[src/rtl/wallclock_hms.sv]
// BCD hh:mm:ss time-of-day counter advanced by rising edges of the 1 s divider level,
// with a RUN/SET_HH/SET_MM/SET_SS edit FSM driven by push-button strobes.
module wallclock_hms #(
  parameter int          HOURS  = 24,
  parameter logic [7:0]  RST_HH = 8'h00,
  parameter logic [7:0]  RST_MM = 8'h00
) (
  input  logic       clk,
  input  logic       reset,
  input  logic       clk_1s,
  input  logic       set_mode,
  input  logic       sel,
  input  logic       inc,
  output logic [7:0] hh,
  output logic [7:0] mm,
  output logic [7:0] ss,
  output logic [1:0] edit_field,
  output logic       day_pulse
);

  typedef enum logic [1:0] {
    RUN    = 2'd0,
    SET_HH = 2'd1,
    SET_MM = 2'd2,
    SET_SS = 2'd3
  } state_t;

  localparam logic [7:0] HH_MAX = (HOURS == 12) ? 8'h11 : 8'h23;

  // sel and inc are single-cycle strobes sampled on every clk edge; there is no
  // back-pressure, each edge on which a strobe is high counts as one event.
  state_t     r_state;
  state_t     w_state_next;
  logic       r_prev;
  logic       r_day;
  logic [7:0] r_hh;
  logic [7:0] r_mm;
  logic [7:0] r_ss;

  logic       w_tick;
  logic       w_ss_wrap;
  logic       w_mm_wrap;
  logic       w_hh_wrap;
  logic [7:0] w_ss_next;
  logic [7:0] w_mm_next;
  logic [7:0] w_hh_next;

  function automatic logic [7:0] bcd60_inc(input logic [7:0] v);
    if (v[3:0] == 4'd9) begin
      if (v[7:4] == 4'd5) return 8'h00;
      else                return {v[7:4] + 4'd1, 4'd0};
    end else begin
      return {v[7:4], v[3:0] + 4'd1};
    end
  endfunction

  function automatic logic [7:0] hours_inc(input logic [7:0] v);
    if (v == HH_MAX)          return 8'h00;
    else if (v[3:0] == 4'd9)  return {v[7:4] + 4'd1, 4'd0};
    else                      return {v[7:4], v[3:0] + 4'd1};
  endfunction

  assign w_tick    = clk_1s & ~r_prev;
  assign w_ss_wrap = (r_ss == 8'h59);
  assign w_mm_wrap = (r_mm == 8'h59);
  assign w_hh_wrap = (r_hh == HH_MAX);
  assign w_ss_next = bcd60_inc(r_ss);
  assign w_mm_next = bcd60_inc(r_mm);
  assign w_hh_next = hours_inc(r_hh);

  // State register
  always_ff @(posedge clk) begin
    if (!reset) r_state <= RUN;
    else        r_state <= w_state_next;
  end

  // Next-state logic
  always_comb begin
    w_state_next = r_state;
    case (r_state)
      RUN:    if (set_mode) w_state_next = SET_HH;
      SET_HH: if (!set_mode) w_state_next = RUN; else if (sel) w_state_next = SET_MM;
      SET_MM: if (!set_mode) w_state_next = RUN; else if (sel) w_state_next = SET_SS;
      SET_SS: if (!set_mode) w_state_next = RUN; else if (sel) w_state_next = SET_HH;
      default: w_state_next = RUN;
    endcase
  end

  // Time registers: the decision uses the current state, so a tick on the
  // RUN->SET_HH edge still counts and a tick on the SET->RUN edge is dropped.
  always_ff @(posedge clk) begin
    if (!reset) begin
      r_hh   <= RST_HH;
      r_mm   <= RST_MM;
      r_ss   <= 8'h00;
      r_day  <= 1'b0;
      r_prev <= 1'b1;
    end else begin
      r_prev <= clk_1s;
      r_day  <= 1'b0;
      case (r_state)
        RUN: begin
          if (w_tick) begin
            r_ss <= w_ss_next;
            if (w_ss_wrap) begin
              r_mm <= w_mm_next;
              if (w_mm_wrap) begin
                r_hh  <= w_hh_next;
                r_day <= w_hh_wrap;
              end
            end
          end
        end
        SET_HH: if (inc) r_hh <= w_hh_next;
        SET_MM: if (inc) r_mm <= w_mm_next;
        SET_SS: if (inc) r_ss <= w_ss_next;
        default: ;
      endcase
    end
  end

  // Output logic; edit_field doubles as the visible FSM state
  always_comb begin
    edit_field = r_state;
    hh         = r_hh;
    mm         = r_mm;
    ss         = r_ss;
    day_pulse  = r_day;
  end

endmodule

[config.mk]
export PLATFORM = asap7
export DESIGN_NAME = wallclock_hms
export DESIGN_NICKNAME = d
export VERILOG_FILES = /design/src/rtl/wallclock_hms.sv
export SDC_FILE = /design/constraint.sdc
export NUM_CORES = 1
export LEC_CHECK = 0
export ABC_CLOCK_PERIOD_IN_PS = 540
export BUFFER_PORTS_ARGS = -buffer_cell BUFx2_ASAP7_75t_R
export CAP_MARGIN = 10
export CORE_UTILIZATION = 56
export CORNER = WC
export DETAILED_ROUTE_END_ITERATION = 7
export PLACE_DENSITY_LB_ADDON = 0.25
export SLEW_MARGIN = 20
export SYNTH_ARGS = -nofsm -noshare
export SYNTH_HDL_FRONTEND = slang
export SYNTH_SLANG_ARGS = --single-unit
[constraint.sdc]
# times in ps, capacitances in fF
create_clock -name clk -period 540 [get_ports clk]
set_input_delay 27 -clock clk [delete_from_list [all_inputs] [get_ports clk]]
set_output_delay 27 -clock clk [all_outputs]
set_load 2 [all_outputs]
# Word-level counts from Yosys, hierarchy flattened
# Index checks and enable logic that the tools add are counted.
# classes
bitwise	2
n_mux	26
n_reduce_logical	9
add_sub_neg	6
n_eq_ne	21
# op_table
operator	count
$mux W8	15
$pmux W8 S2	3
$add A4 B1 Y4 const B	6
$eq A8 B7 Y1 const B	2
$mux W2	7
$ne A2 B2 Y1 const B	7
$eq A4 B4 Y1 const B	3
$reduce_and A5 Y1	2
$ne A3 B3 Y1 const B	3
$eq A4 B3 Y1 const B	2
$eq A8 B6 Y1 const B	1
$pmux W2 S4	1
$reduce_and A4 Y1	2
$reduce_bool A2 Y1	3
$eq A2 B2 Y1 const B	2
$reduce_and A3 Y1	1
$eq A2 B1 Y1 const B	1
$logic_not A2 Y1	1
$and A1 B1 Y1	1
$not A1 Y1	1
# word_totals
elab_cells	70
regBits	28
input_bits	6

# Logic depth before layout (Yosys ltp)
# Gate-level depths: netlist of the first run.
# logic_depth
depth_word	7
ltp_mapped	8
mapped_depth_nobuf	6

# Worst setup path before layout of the first run
# Ideal clock, no wire load.
# synth_path
path_type	reg-to-reg
from	register r_ss[1], in the netlist ss[1]
to	register r_mm[3], in the netlist mm[3]
period_less_slack_ps	457.7
setup_ps	28.3
path_stages_with_launch	8
path_slack_ps	82.3
t_arrival_ps	429.4
path_cell_list	DFFHQNx1 INVx4 OR4x1 BUFx6f OR5x1 AOI211x1 AND3x1 OA21x2
# synth_between
elab_chain_len	3
# synth_lines
element	line	rtl
from (decl)	38	logic [7:0] r_ss;
from (signal assigned)	104	r_ss <= w_ss_next;
from (signal assigned)	116	SET_SS: if (inc) r_ss <= w_ss_next;
$eq A8 B7 Y1	64	assign w_ss_wrap = (r_ss == 8'h59);
$ne A2 B2 Y1 (no line)	-	
$reduce_and A4 Y1 (no line)	-	
to (signal assigned)	106	r_mm <= w_mm_next;
to (signal assigned)	115	SET_MM: if (inc) r_mm <= w_mm_next;
to (decl)	37	logic [7:0] r_mm;
# No other way between the ends.
# A chain may end at the register's enable or synchronous reset.

# Worst setup path in the final report of the first run
# Same ends and word-level chain as after synthesis.

==> results.py, run 1 <==
metrics = {
    "status": {
        "status": "finished clean",
    },
    "placed_design": {
        "dp_hpwl_um": 338,
        "port_buffers": 32,
        "dp.cells": 254,
        "gp_congestion": 0.524,
        "dpl_cell_area_um2": 25.8,
    },
    "worst_setup_path": {
        "worstSetupPathType": "reg -> reg",
        "slowest_stage": "DFFHQNx1",
        "crit_fanout": 8,
        "rr_startpoint": "ss[1]",
        "startpoint_type": "flop",
        "worst-r2r-setup-slack_ps": 38,
        "worstReg2RegEnd": "mm[3]",
        "end_kind": "flop",
        "worst-endpoint-required_ps": 597,
        "cp-startpoint": "ss[1]",
        "slowest_delay_ps": 130,
        "worstPathArrival_ps": 559,
        "crit_chain": "INVx4, OR4x1, OR5x1, AOI211x1, AND3x1, OA21x2",
        "r2r_cells": 6,
    },
    "worst_hold_path": {
        "hold_path_depth": 4,
        "worstHoldStart": "set_mode",
        "hold_class": "in -> reg",
        "min_to": "edit_field[1]",
    },
    "power": {
        "ir_worst_vdd_uv": 1360,
        "intPower_w": 0.0000584,
        "sequentialPowerShare": 0.639,
        "swShare": 0.236,
        "p_clk_frac": 0.277,
        "netSwitchingPower_w": 0.0000182,
        "powerDensity_nw_per_um2": 2900,
        "comb_power_share": 0.084,
        "leakagePower_nw": 381,
    },
    "finish": {
        "mostFrequentLayoutCells": "41 x BUFx2, 28 x DFFHQNx1, 23 x INVx1",
        "final_common_cell": "BUFx2",
        "fill_cells": 227,
        "fin_cells": 263,
        "n_antenna_cell": 0,
        "register_area_um2": 8.16,
        "fin_util": 0.676,
        "final_cell_area_um2": 26.5,
        "drive_above_1_share": 0.447,
        "syn2layout_area_growth_pct": 17.0,
        "nets": 224,
        "multi_input_area_um2": 12.4,
    },
    "detailed_routing": {
        "wirelength_um": 440,
        "drt_first_pass_iters": 2,
        "via_per_inst": 6.71,
        "vias": 1765,
        "detail_route.wl_per_cell_um": 1.67,
        "first_iter_violations": 62,
        "drtAntennaViolNets": 0,
        "post-route-drc-count": 0,
    },
    "cts": {
        "cts.path.max_buffers": 2,
        "htreeDepth": 1,
        "clkSinkCount": 28,
        "clock-root-buffer": "BUFx2",
        "cts_made_buffers": 3,
        "clkTransAtPathRegs_ps": 73,
        "insertion_delay_ps": 79,
        "cts_setup_buffers": 0,
        "cts_tree": "built",
        "postCtsResizedCells": 0,
    },
    "global_routing": {
        "grt_max_degree": 34,
        "grt-ovfl-total": 0,
        "grt_usage": 0.0797,
        "grt_pass1_vias": 1740,
        "grt_pass1_wl_um": 725,
    },
    "timing": {
        "skew_ps": 9.24,
        "slew_headroom": 0.492,
        "setup_viol": 0,
        "min_period_over_period": 0.930,
        "setup_tns_ps": 0,
        "fin_crit_ps": 502,
        "tightest_slew_ps": 163,
        "rsz0062_at_grt": "false",
        "hold_viol": 0,
        "holdWs_ps": 14.2,
        "finalMaxSlewViolations": 0,
        "timing.fmax_ghz": 1.99,
    },
    "job": {
        "cap_violations": 0,
    },
    "floorplan": {
        "die_x_um": 8.36,
        "coreArea_um2": 39.2,
        "initial_core_util": 0.578,
        "dieHeight_um": 8.36,
        "io_pins": 33,
        "die_area_um2": 69.9,
        "rows": 23,
    },
    "synthesis": {
        "netlist_area_um2": 22.7,
        "yosys_warnings": 1,
        "yosys.area.top_type_share": 0.360,
        "synth_nets": 188,
        "synth.avg_cell_area_um2": 0.125,
        "synth-simple-area-share": 0.305,
        "synthAdderAreaFrac": 0,
        "synth.area.top_cells": "DFFHQNx1 36%, AND2x2 5.8%, XNOR2x2 5.7%, OA21x2 5.4%, AND4x1 5.0%",
        "yosys.area.top_type": "DFFHQNx1",
        "ys_seq_elements": 28,
        "synthCells": 182,
        "synth_comb_area_leader": "simple AND/OR/NAND/NOR gates",
        "synth_compound_area_frac": 0.186,
        "yosysSeqAreaShare": 0.360,
        "synth_xor_area_frac": 0.0566,
        "yosysUniqueCellTypes": 33,
    },
}
-- worst max-delay path, delay by kind of cell, from the launching register on --
kind	cells	cell delay [ps]
AOI/OAI and AO/OA	2	82
buffers and inverters	1	24
DFF	1	130
and+or+nand+nor	3	243
-- synthesized netlist by cell type (all sizes together) --
cell,instances
AND2,16
AND3,10
AND4,11
AND5,7
AO21,5
AO221,1
AO32,1
AO33,1
AOI21,5
AOI211,2
BUF,7
DFFHQN,28
INV,31
NAND2,3
NAND3,1
NOR2,9
NOR3,1
OA21,12
OA211,6
OAI21,3
OAI22,1
OR2,1
OR3,6
OR4,5
OR5,1
XNOR2,8
-- layer usage --
layer / vias up / global-route usage / wire, µm
M1: 704 / - / -
M2: 947 / 0.161 / 161
M3: 92 / 0.178 / 233
M4: 22 / 0.0224 / 30
M5: 0 / 0.0241 / 14
M6: 0 / 0 / 0
M7: - / 0 / 0
-- logic make-up (layout without fill, tap and decap cells) --
| group | count (synthesis) | count (layout) |
|---|---|---|
| buffers and inverters | 38 | 73 |
| AOI/OAI and AO/OA | 37 | 37 |
| DFF | 28 | 28 |
| and+or+nand+nor | 71 | 71 |
| xor gates and xnor gates | 8 | 8 |
-- registers in the layout, indices dropped and copies added (netlist names) --
register	count
mm	8
ss	8
r_prev	1
day_pulse	1
hh	8
edit_field	2
-- cell type report --
cell class,count,share of cell area
well taps,46,0.0506
multi-input cells,116,0.468
repair buffers,38,0.104
flip-flops and latches,28,0.308
clock buffers,4,0.0126
inverters,31,0.0566
-- worst max path at each step --
stage / end / depth (start not counted) / slack [ps]
final: mm[3] / 6 / 38
after global placement: mm[3] / 6 / 70
after detailed placement: mm[3] / 6 / 56
after floorplan: mm[3] / 7 / 82
after CTS: mm[3] / 6 / 41
after global routing: mm[3] / 6 / 24
-- stage by stage --
stage,total power [W],setup slack [ps]
5_1_grt,0.0000790,23.8
3_5_place_dp,0.0000571,56.1
3_3_place_gp,0.0000570,70.2
4_1_cts,0.0000769,41.4
2_1_floorplan,0.0000556,82.3
6_report,0.0000770,38.0
-- power groups by stage --
stage,Clock [W],Combinational [W],Sequential [W]
2_1_floorplan,0,0.00000451,0.0000511
3_3_place_gp,0,0.00000582,0.0000512
3_5_place_dp,0,0.00000595,0.0000512
4_1_cts,0.0000215,0.00000626,0.0000492
5_1_grt,0.0000230,0.00000674,0.0000493
6_report,0.0000213,0.00000647,0.0000492
-- timing repair --
action	CTS	global route
endpoints found under the setup margin	0	0
hold endpoints to repair	3	2
hold buffers	3	2
(Power assumes the default switching activity.)
==> inputs of run 2 (changes only) <==
--- a/config.mk
+++ b/config.mk
@@ -8,6 +8,7 @@
 export ABC_CLOCK_PERIOD_IN_PS = 540
 export BUFFER_PORTS_ARGS = -buffer_cell BUFx2_ASAP7_75t_R
 export CAP_MARGIN = 10
+export CORE_ASPECT_RATIO = 1.4
 export CORE_UTILIZATION = 56
 export CORNER = WC
 export DETAILED_ROUTE_END_ITERATION = 7
==> run 2 against run 1 <==
Effect of this change:
- count of clock-buffer cells in the layout unchanged
- global-route usage decreased by 0.080 points
- critical path depth unchanged
- sequential share of layout area decreased by 0.27 points
- clock power increased by 3%
- critical endpoint unchanged
- highest routed layer unchanged
==> results.py, run 2 (synthesis results as in run 1) <==
metrics = {
    "cts": {
        "postCtsResizedCells": 0,
        "cts_tree": "built",
        "clock-root-buffer": "BUFx2",
        "clkTransAtPathRegs_ps": 77,
        "hold_buffers": 3,
        "cts_setup_buffers": 0,
        "cts.path.max_buffers": 2,
        "cts_made_buffers": 3,
        "htreeDepth": 1,
        "clkSinkCount": 28,
        "insertion_delay_ps": 80,
    },
    "global_routing": {
        "grt-ovfl-total": 0,
        "grt_max_degree": 34,
        "grt_pass1_vias": 1706,
        "grt_pass1_wl_um": 717,
        "grt_usage": 0.0789,
    },
    "worst_setup_path": {
        "worstReg2RegEnd": "mm[3]",
        "rr_startpoint": "ss[1]",
        "startpoint_type": "flop",
        "crit_fanout": 8,
        "worst-endpoint-required_ps": 599,
        "cp-startpoint": "ss[1]",
        "slowest_delay_ps": 131,
        "critPathCapture": "mm[3]",
        "r2r_cells": 6,
        "slowest_stage": "DFFHQNx1",
        "worstPathArrival_ps": 559,
        "worstSetupPathType": "reg -> reg",
        "worst-r2r-setup-slack_ps": 40,
        "end_kind": "flop",
        "crit_chain": "INVx4, OR4x1, OR5x1, AOI211x1, AND3x1, OA21x2",
    },
    "timing": {
        "tightest_slew_ps": 162,
        "timing.fmax_ghz": 2.00,
        "hold_viol": 0,
        "slew_headroom": 0.493,
        "setup_tns_ps": 0,
        "min_period_over_period": 0.926,
        "final.setup.worst_slack_ps": 40.0,
        "fin_crit_ps": 500,
        "skew_ps": 9.24,
        "rsz0062_at_grt": "false",
        "setup_viol": 0,
        "finalMaxSlewViolations": 0,
    },
    "finish": {
        "fill_cells": 231,
        "final_common_cell": "BUFx2",
        "multi_input_area_um2": 12.4,
        "syn2layout_area_growth_pct": 18.0,
        "drive_above_1_share": 0.447,
        "fin_util": 0.686,
        "mostFrequentLayoutCells": "41 x BUFx2, 28 x DFFHQNx1, 23 x INVx1",
        "final_cell_area_um2": 26.8,
        "register_area_um2": 8.16,
        "nets": 224,
        "n_antenna_cell": 0,
    },
    "detailed_routing": {
        "m2Wirelength_um": 146,
        "via_per_inst": 6.36,
        "drtAntennaViolNets": 0,
        "detail_route.wl_per_cell_um": 1.59,
        "post-route-drc-count": 0,
        "drt_first_pass_iters": 3,
        "dr_wl_m3_um": 234,
        "wirelength_um": 432,
        "first_iter_violations": 30,
        "m4_length_um": 37,
        "vias": 1724,
    },
    "placed_design": {
        "pre_cts_ws_ps": 57.1,
        "dpl_cell_area_um2": 26.1,
        "port_buffers": 32,
        "dp_hpwl_um": 332,
        "gp_congestion": 0.523,
    },
    "power": {
        "leakagePower_nw": 381,
        "powerDensity_nw_per_um2": 2900,
        "fin_total_pwr_w": 0.0000775,
        "ir_worst_vdd_uv": 1830,
    },
    "floorplan": {
        "rows": 27,
        "initial_core_util": 0.582,
        "io_pins": 33,
        "coreArea_um2": 39.0,
        "dieHeight_um": 9.53,
        "die_area_um2": 70.3,
        "die_x_um": 7.38,
    },
    "status": {
        "status": "finished clean",
    },
    "job": {
        "cap_violations": 0,
    },
    "worst_hold_path": {
        "hold_path_depth": 4,
        "hold_class": "in -> reg",
    },
}
## run 2: routing by layer
| metal | up-vias | track usage | part of all wire |
|---|---|---|---|
| M1 | 704 | - | - |
| M2 | 910 | 0.155 | 0.34 |
| M3 | 92 | 0.168 | 0.54 |
| M4 | 18 | 0.0316 | 0.086 |
| M5 | 0 | 0.0257 | 0.032 |
| M6 | 0 | 0 | 0 |
| M7 | - | 0 | 0 |
## run 2: worst min-delay path by stage
stage,from,end
floorplan,set_mode,edit_field[1]
global placement,set_mode,edit_field[1]
detailed placement,set_mode,edit_field[0]
CTS,sel,edit_field[0]
global route,set_mode,edit_field[0]
finish,set_mode,edit_field[0]
## run 2: layout make-up
class,instances,share of cell area
multi-input cells,116,0.464
flip-flops and latches,28,0.305
repair buffers,38,0.104
well taps,54,0.0589
inverters,31,0.0561
clock buffers,4,0.0125
## run 2: per-stage QoR
stage | hold WS [ps] | cells
2_1_floorplan | 29.9 | 182
3_3_place_gp | 59.0 | 262
3_5_place_dp | 58.9 | 262
4_1_cts | 1.31 | 269
5_1_grt | 8.89 | 271
6_report | 11.0 | 271
## run 2: worst max-delay path: cells and delay by family, from the launching register on
family	cells	cell delay, ps
flip-flops	1	131
AO/OA/AOI/OAI	2	82
buffers and inverters	1	24
AND/OR/NAND/NOR	3	240
## run 2: report_power, final
| group | leakage [nW] | switching (W) | internal [W] |
|---|---|---|---|
| registers | 71.4 | 0.000000552 | 0.0000486 |
| clock network | 4.71 | 0.0000148 | 0.00000714 |
| logic | 305 | 0.00000337 | 0.00000271 |
==> inputs of run 3 (changes only) <==
--- a/config.mk
+++ b/config.mk
@@ -13,6 +13,7 @@
 export CORNER = WC
 export DETAILED_ROUTE_END_ITERATION = 7
 export PLACE_DENSITY_LB_ADDON = 0.25
+export SETUP_SLACK_MARGIN = 50.0
 export SLEW_MARGIN = 20
 export SYNTH_ARGS = -nofsm -noshare
 export SYNTH_HDL_FRONTEND = slang
==> run 3 against run 2 <==
Effect of this change:
- flip-flop and latch count stayed put
- design area is 0.60% higher
- sequential power hardly changed
==> results.py, run 3 (synthesis results as in run 1) <==
metrics = {
    "worst_setup_path": {
        "r2r_cells": 6,
        "worstPathArrival_ps": 534,
        "worst-endpoint-required_ps": 599,
        "worstSetupPathType": "reg -> reg",
        "startpoint_type": "flop",
        "end_kind": "flop",
        "crit_fanout": 8,
    },
    "detailed_routing": {
        "via_per_inst": 6.37,
        "dr_wl_m3_um": 236,
        "m4_length_um": 38,
        "drtAntennaViolNets": 0,
        "detail_route.wl_per_cell_um": 1.59,
        "vias": 1738,
        "first_iter_violations": 23,
        "post-route-drc-count": 0,
        "wirelength_um": 435,
        "drt_first_pass_iters": 3,
        "m2Wirelength_um": 146,
    },
    "cts": {
        "clkSinkCount": 28,
        "cts_made_buffers": 3,
        "cts.path.max_buffers": 2,
        "cts_tree": "built",
        "htreeDepth": 1,
        "insertion_delay_ps": 80,
        "clock-root-buffer": "BUFx2",
        "clkTransAtPathRegs_ps": 77,
    },
    "timing": {
        "setup_viol": 0,
        "setup_tns_ps": 0,
        "min_period_over_period": 0.880,
        "fin_crit_ps": 475,
        "hold_viol": 0,
        "slew_headroom": 0.497,
        "skew_ps": 8.99,
        "tightest_slew_ps": 161,
        "rsz0062_at_grt": "false",
        "holdWs_ps": 11.2,
        "timing.fmax_ghz": 2.10,
        "finalMaxSlewViolations": 0,
    },
    "global_routing": {
        "grt_pass1_vias": 1709,
        "grt_max_degree": 34,
        "grt_pass1_wl_um": 718,
        "grt_usage": 0.0789,
        "grt-ovfl-total": 0,
    },
    "finish": {
        "nets": 226,
        "syn2layout_area_growth_pct": 18.7,
        "n_antenna_cell": 0,
        "mostFrequentLayoutCells": "43 x BUFx2, 28 x DFFHQNx1, 23 x INVx1",
        "fin_cells": 273,
        "final_common_cell": "BUFx2",
        "final_cell_area_um2": 26.9,
        "drive_above_1_share": 0.457,
    },
    "floorplan": {
        "io_pins": 33,
        "initial_core_util": 0.582,
        "coreArea_um2": 39.0,
        "die_area_um2": 70.3,
        "dieHeight_um": 9.53,
        "rows": 27,
        "die_x_um": 7.38,
    },
    "placed_design": {
        "port_buffers": 32,
        "dpl_cell_area_um2": 26.1,
        "gp_congestion": 0.523,
        "dp.cells": 262,
        "dp_hpwl_um": 332,
    },
    "status": {
        "status": "finished clean",
    },
    "worst_hold_path": {
        "hold_class": "in -> reg",
        "hold_path_depth": 4,
    },
    "job": {
        "cap_violations": 0,
    },
    "power": {
        "ir_worst_vdd_uv": 1820,
        "powerDensity_nw_per_um2": 2880,
        "leakagePower_nw": 384,
    },
}
## run 3: worst paths after layout
kind | startpoint | to | slack [ps]
worst max-delay path | ss[2] | mm[3] | 65
worst min-delay path | set_mode | edit_field[0] | 11
worst max register to register | ss[2] | mm[3] | 65
worst min register to register | ss[4] | ss[4] | 106
## run 3: repair_timing
action	in CTS	in global routing
hold endpoints to repair	3	2
setup buffers	1	1
hold buffers	3	2
resized for setup	0	1
gates cloned	0	0
endpoints found under the setup margin	1	1
## run 3: layout make-up
class	instances	area, µm²
clock buffers	4	0.335
fillers	229	12.1
inverters	31	1.50
multi-input cells	116	12.4
flip-flops and latches	28	8.16
well taps	54	1.57
repair buffers	40	2.92
## run 3: metal layers
metal,track usage,share of wire,vias to the layer above
M4,0.0316,0.087,16
M3,0.168,0.54,89
M5,0.0251,0.030,0
M6,0,0,0
M7,0,0,-
M2,0.156,0.34,925
M1,-,-,708
## run 3: through the flow
| step | setup slack, ps | utilization | total power [W] |
|---|---|---|---|
| global route | 54.1 | 0.691 | 0.0000792 |
| CTS | 62.1 | 0.685 | 0.0000771 |
| detailed placement | 57.1 | 0.669 | 0.0000571 |
| global placement | 70.0 | 0.669 | 0.0000570 |
| floorplan | 82.3 | - | 0.0000556 |
| finish | 64.8 | 0.691 | 0.0000776 |
## run 3: power by group
| part | switching [W] | total [W] | internal (W) |
|---|---|---|---|
| Sequential | 0.000000531 | 0.0000492 | 0.0000486 |
| Combinational | 0.00000339 | 0.00000643 | 0.00000273 |
| Clock | 0.0000148 | 0.0000219 | 0.00000714 |
## run 3: worst max-delay path: stages, from the launching register on
cell and delay, ps:
DFFHQNx1 112, INVx2 26, OR4x2 97, OR5x1 87, AOI211x1 49, AND3x1 49, OA21x2 33
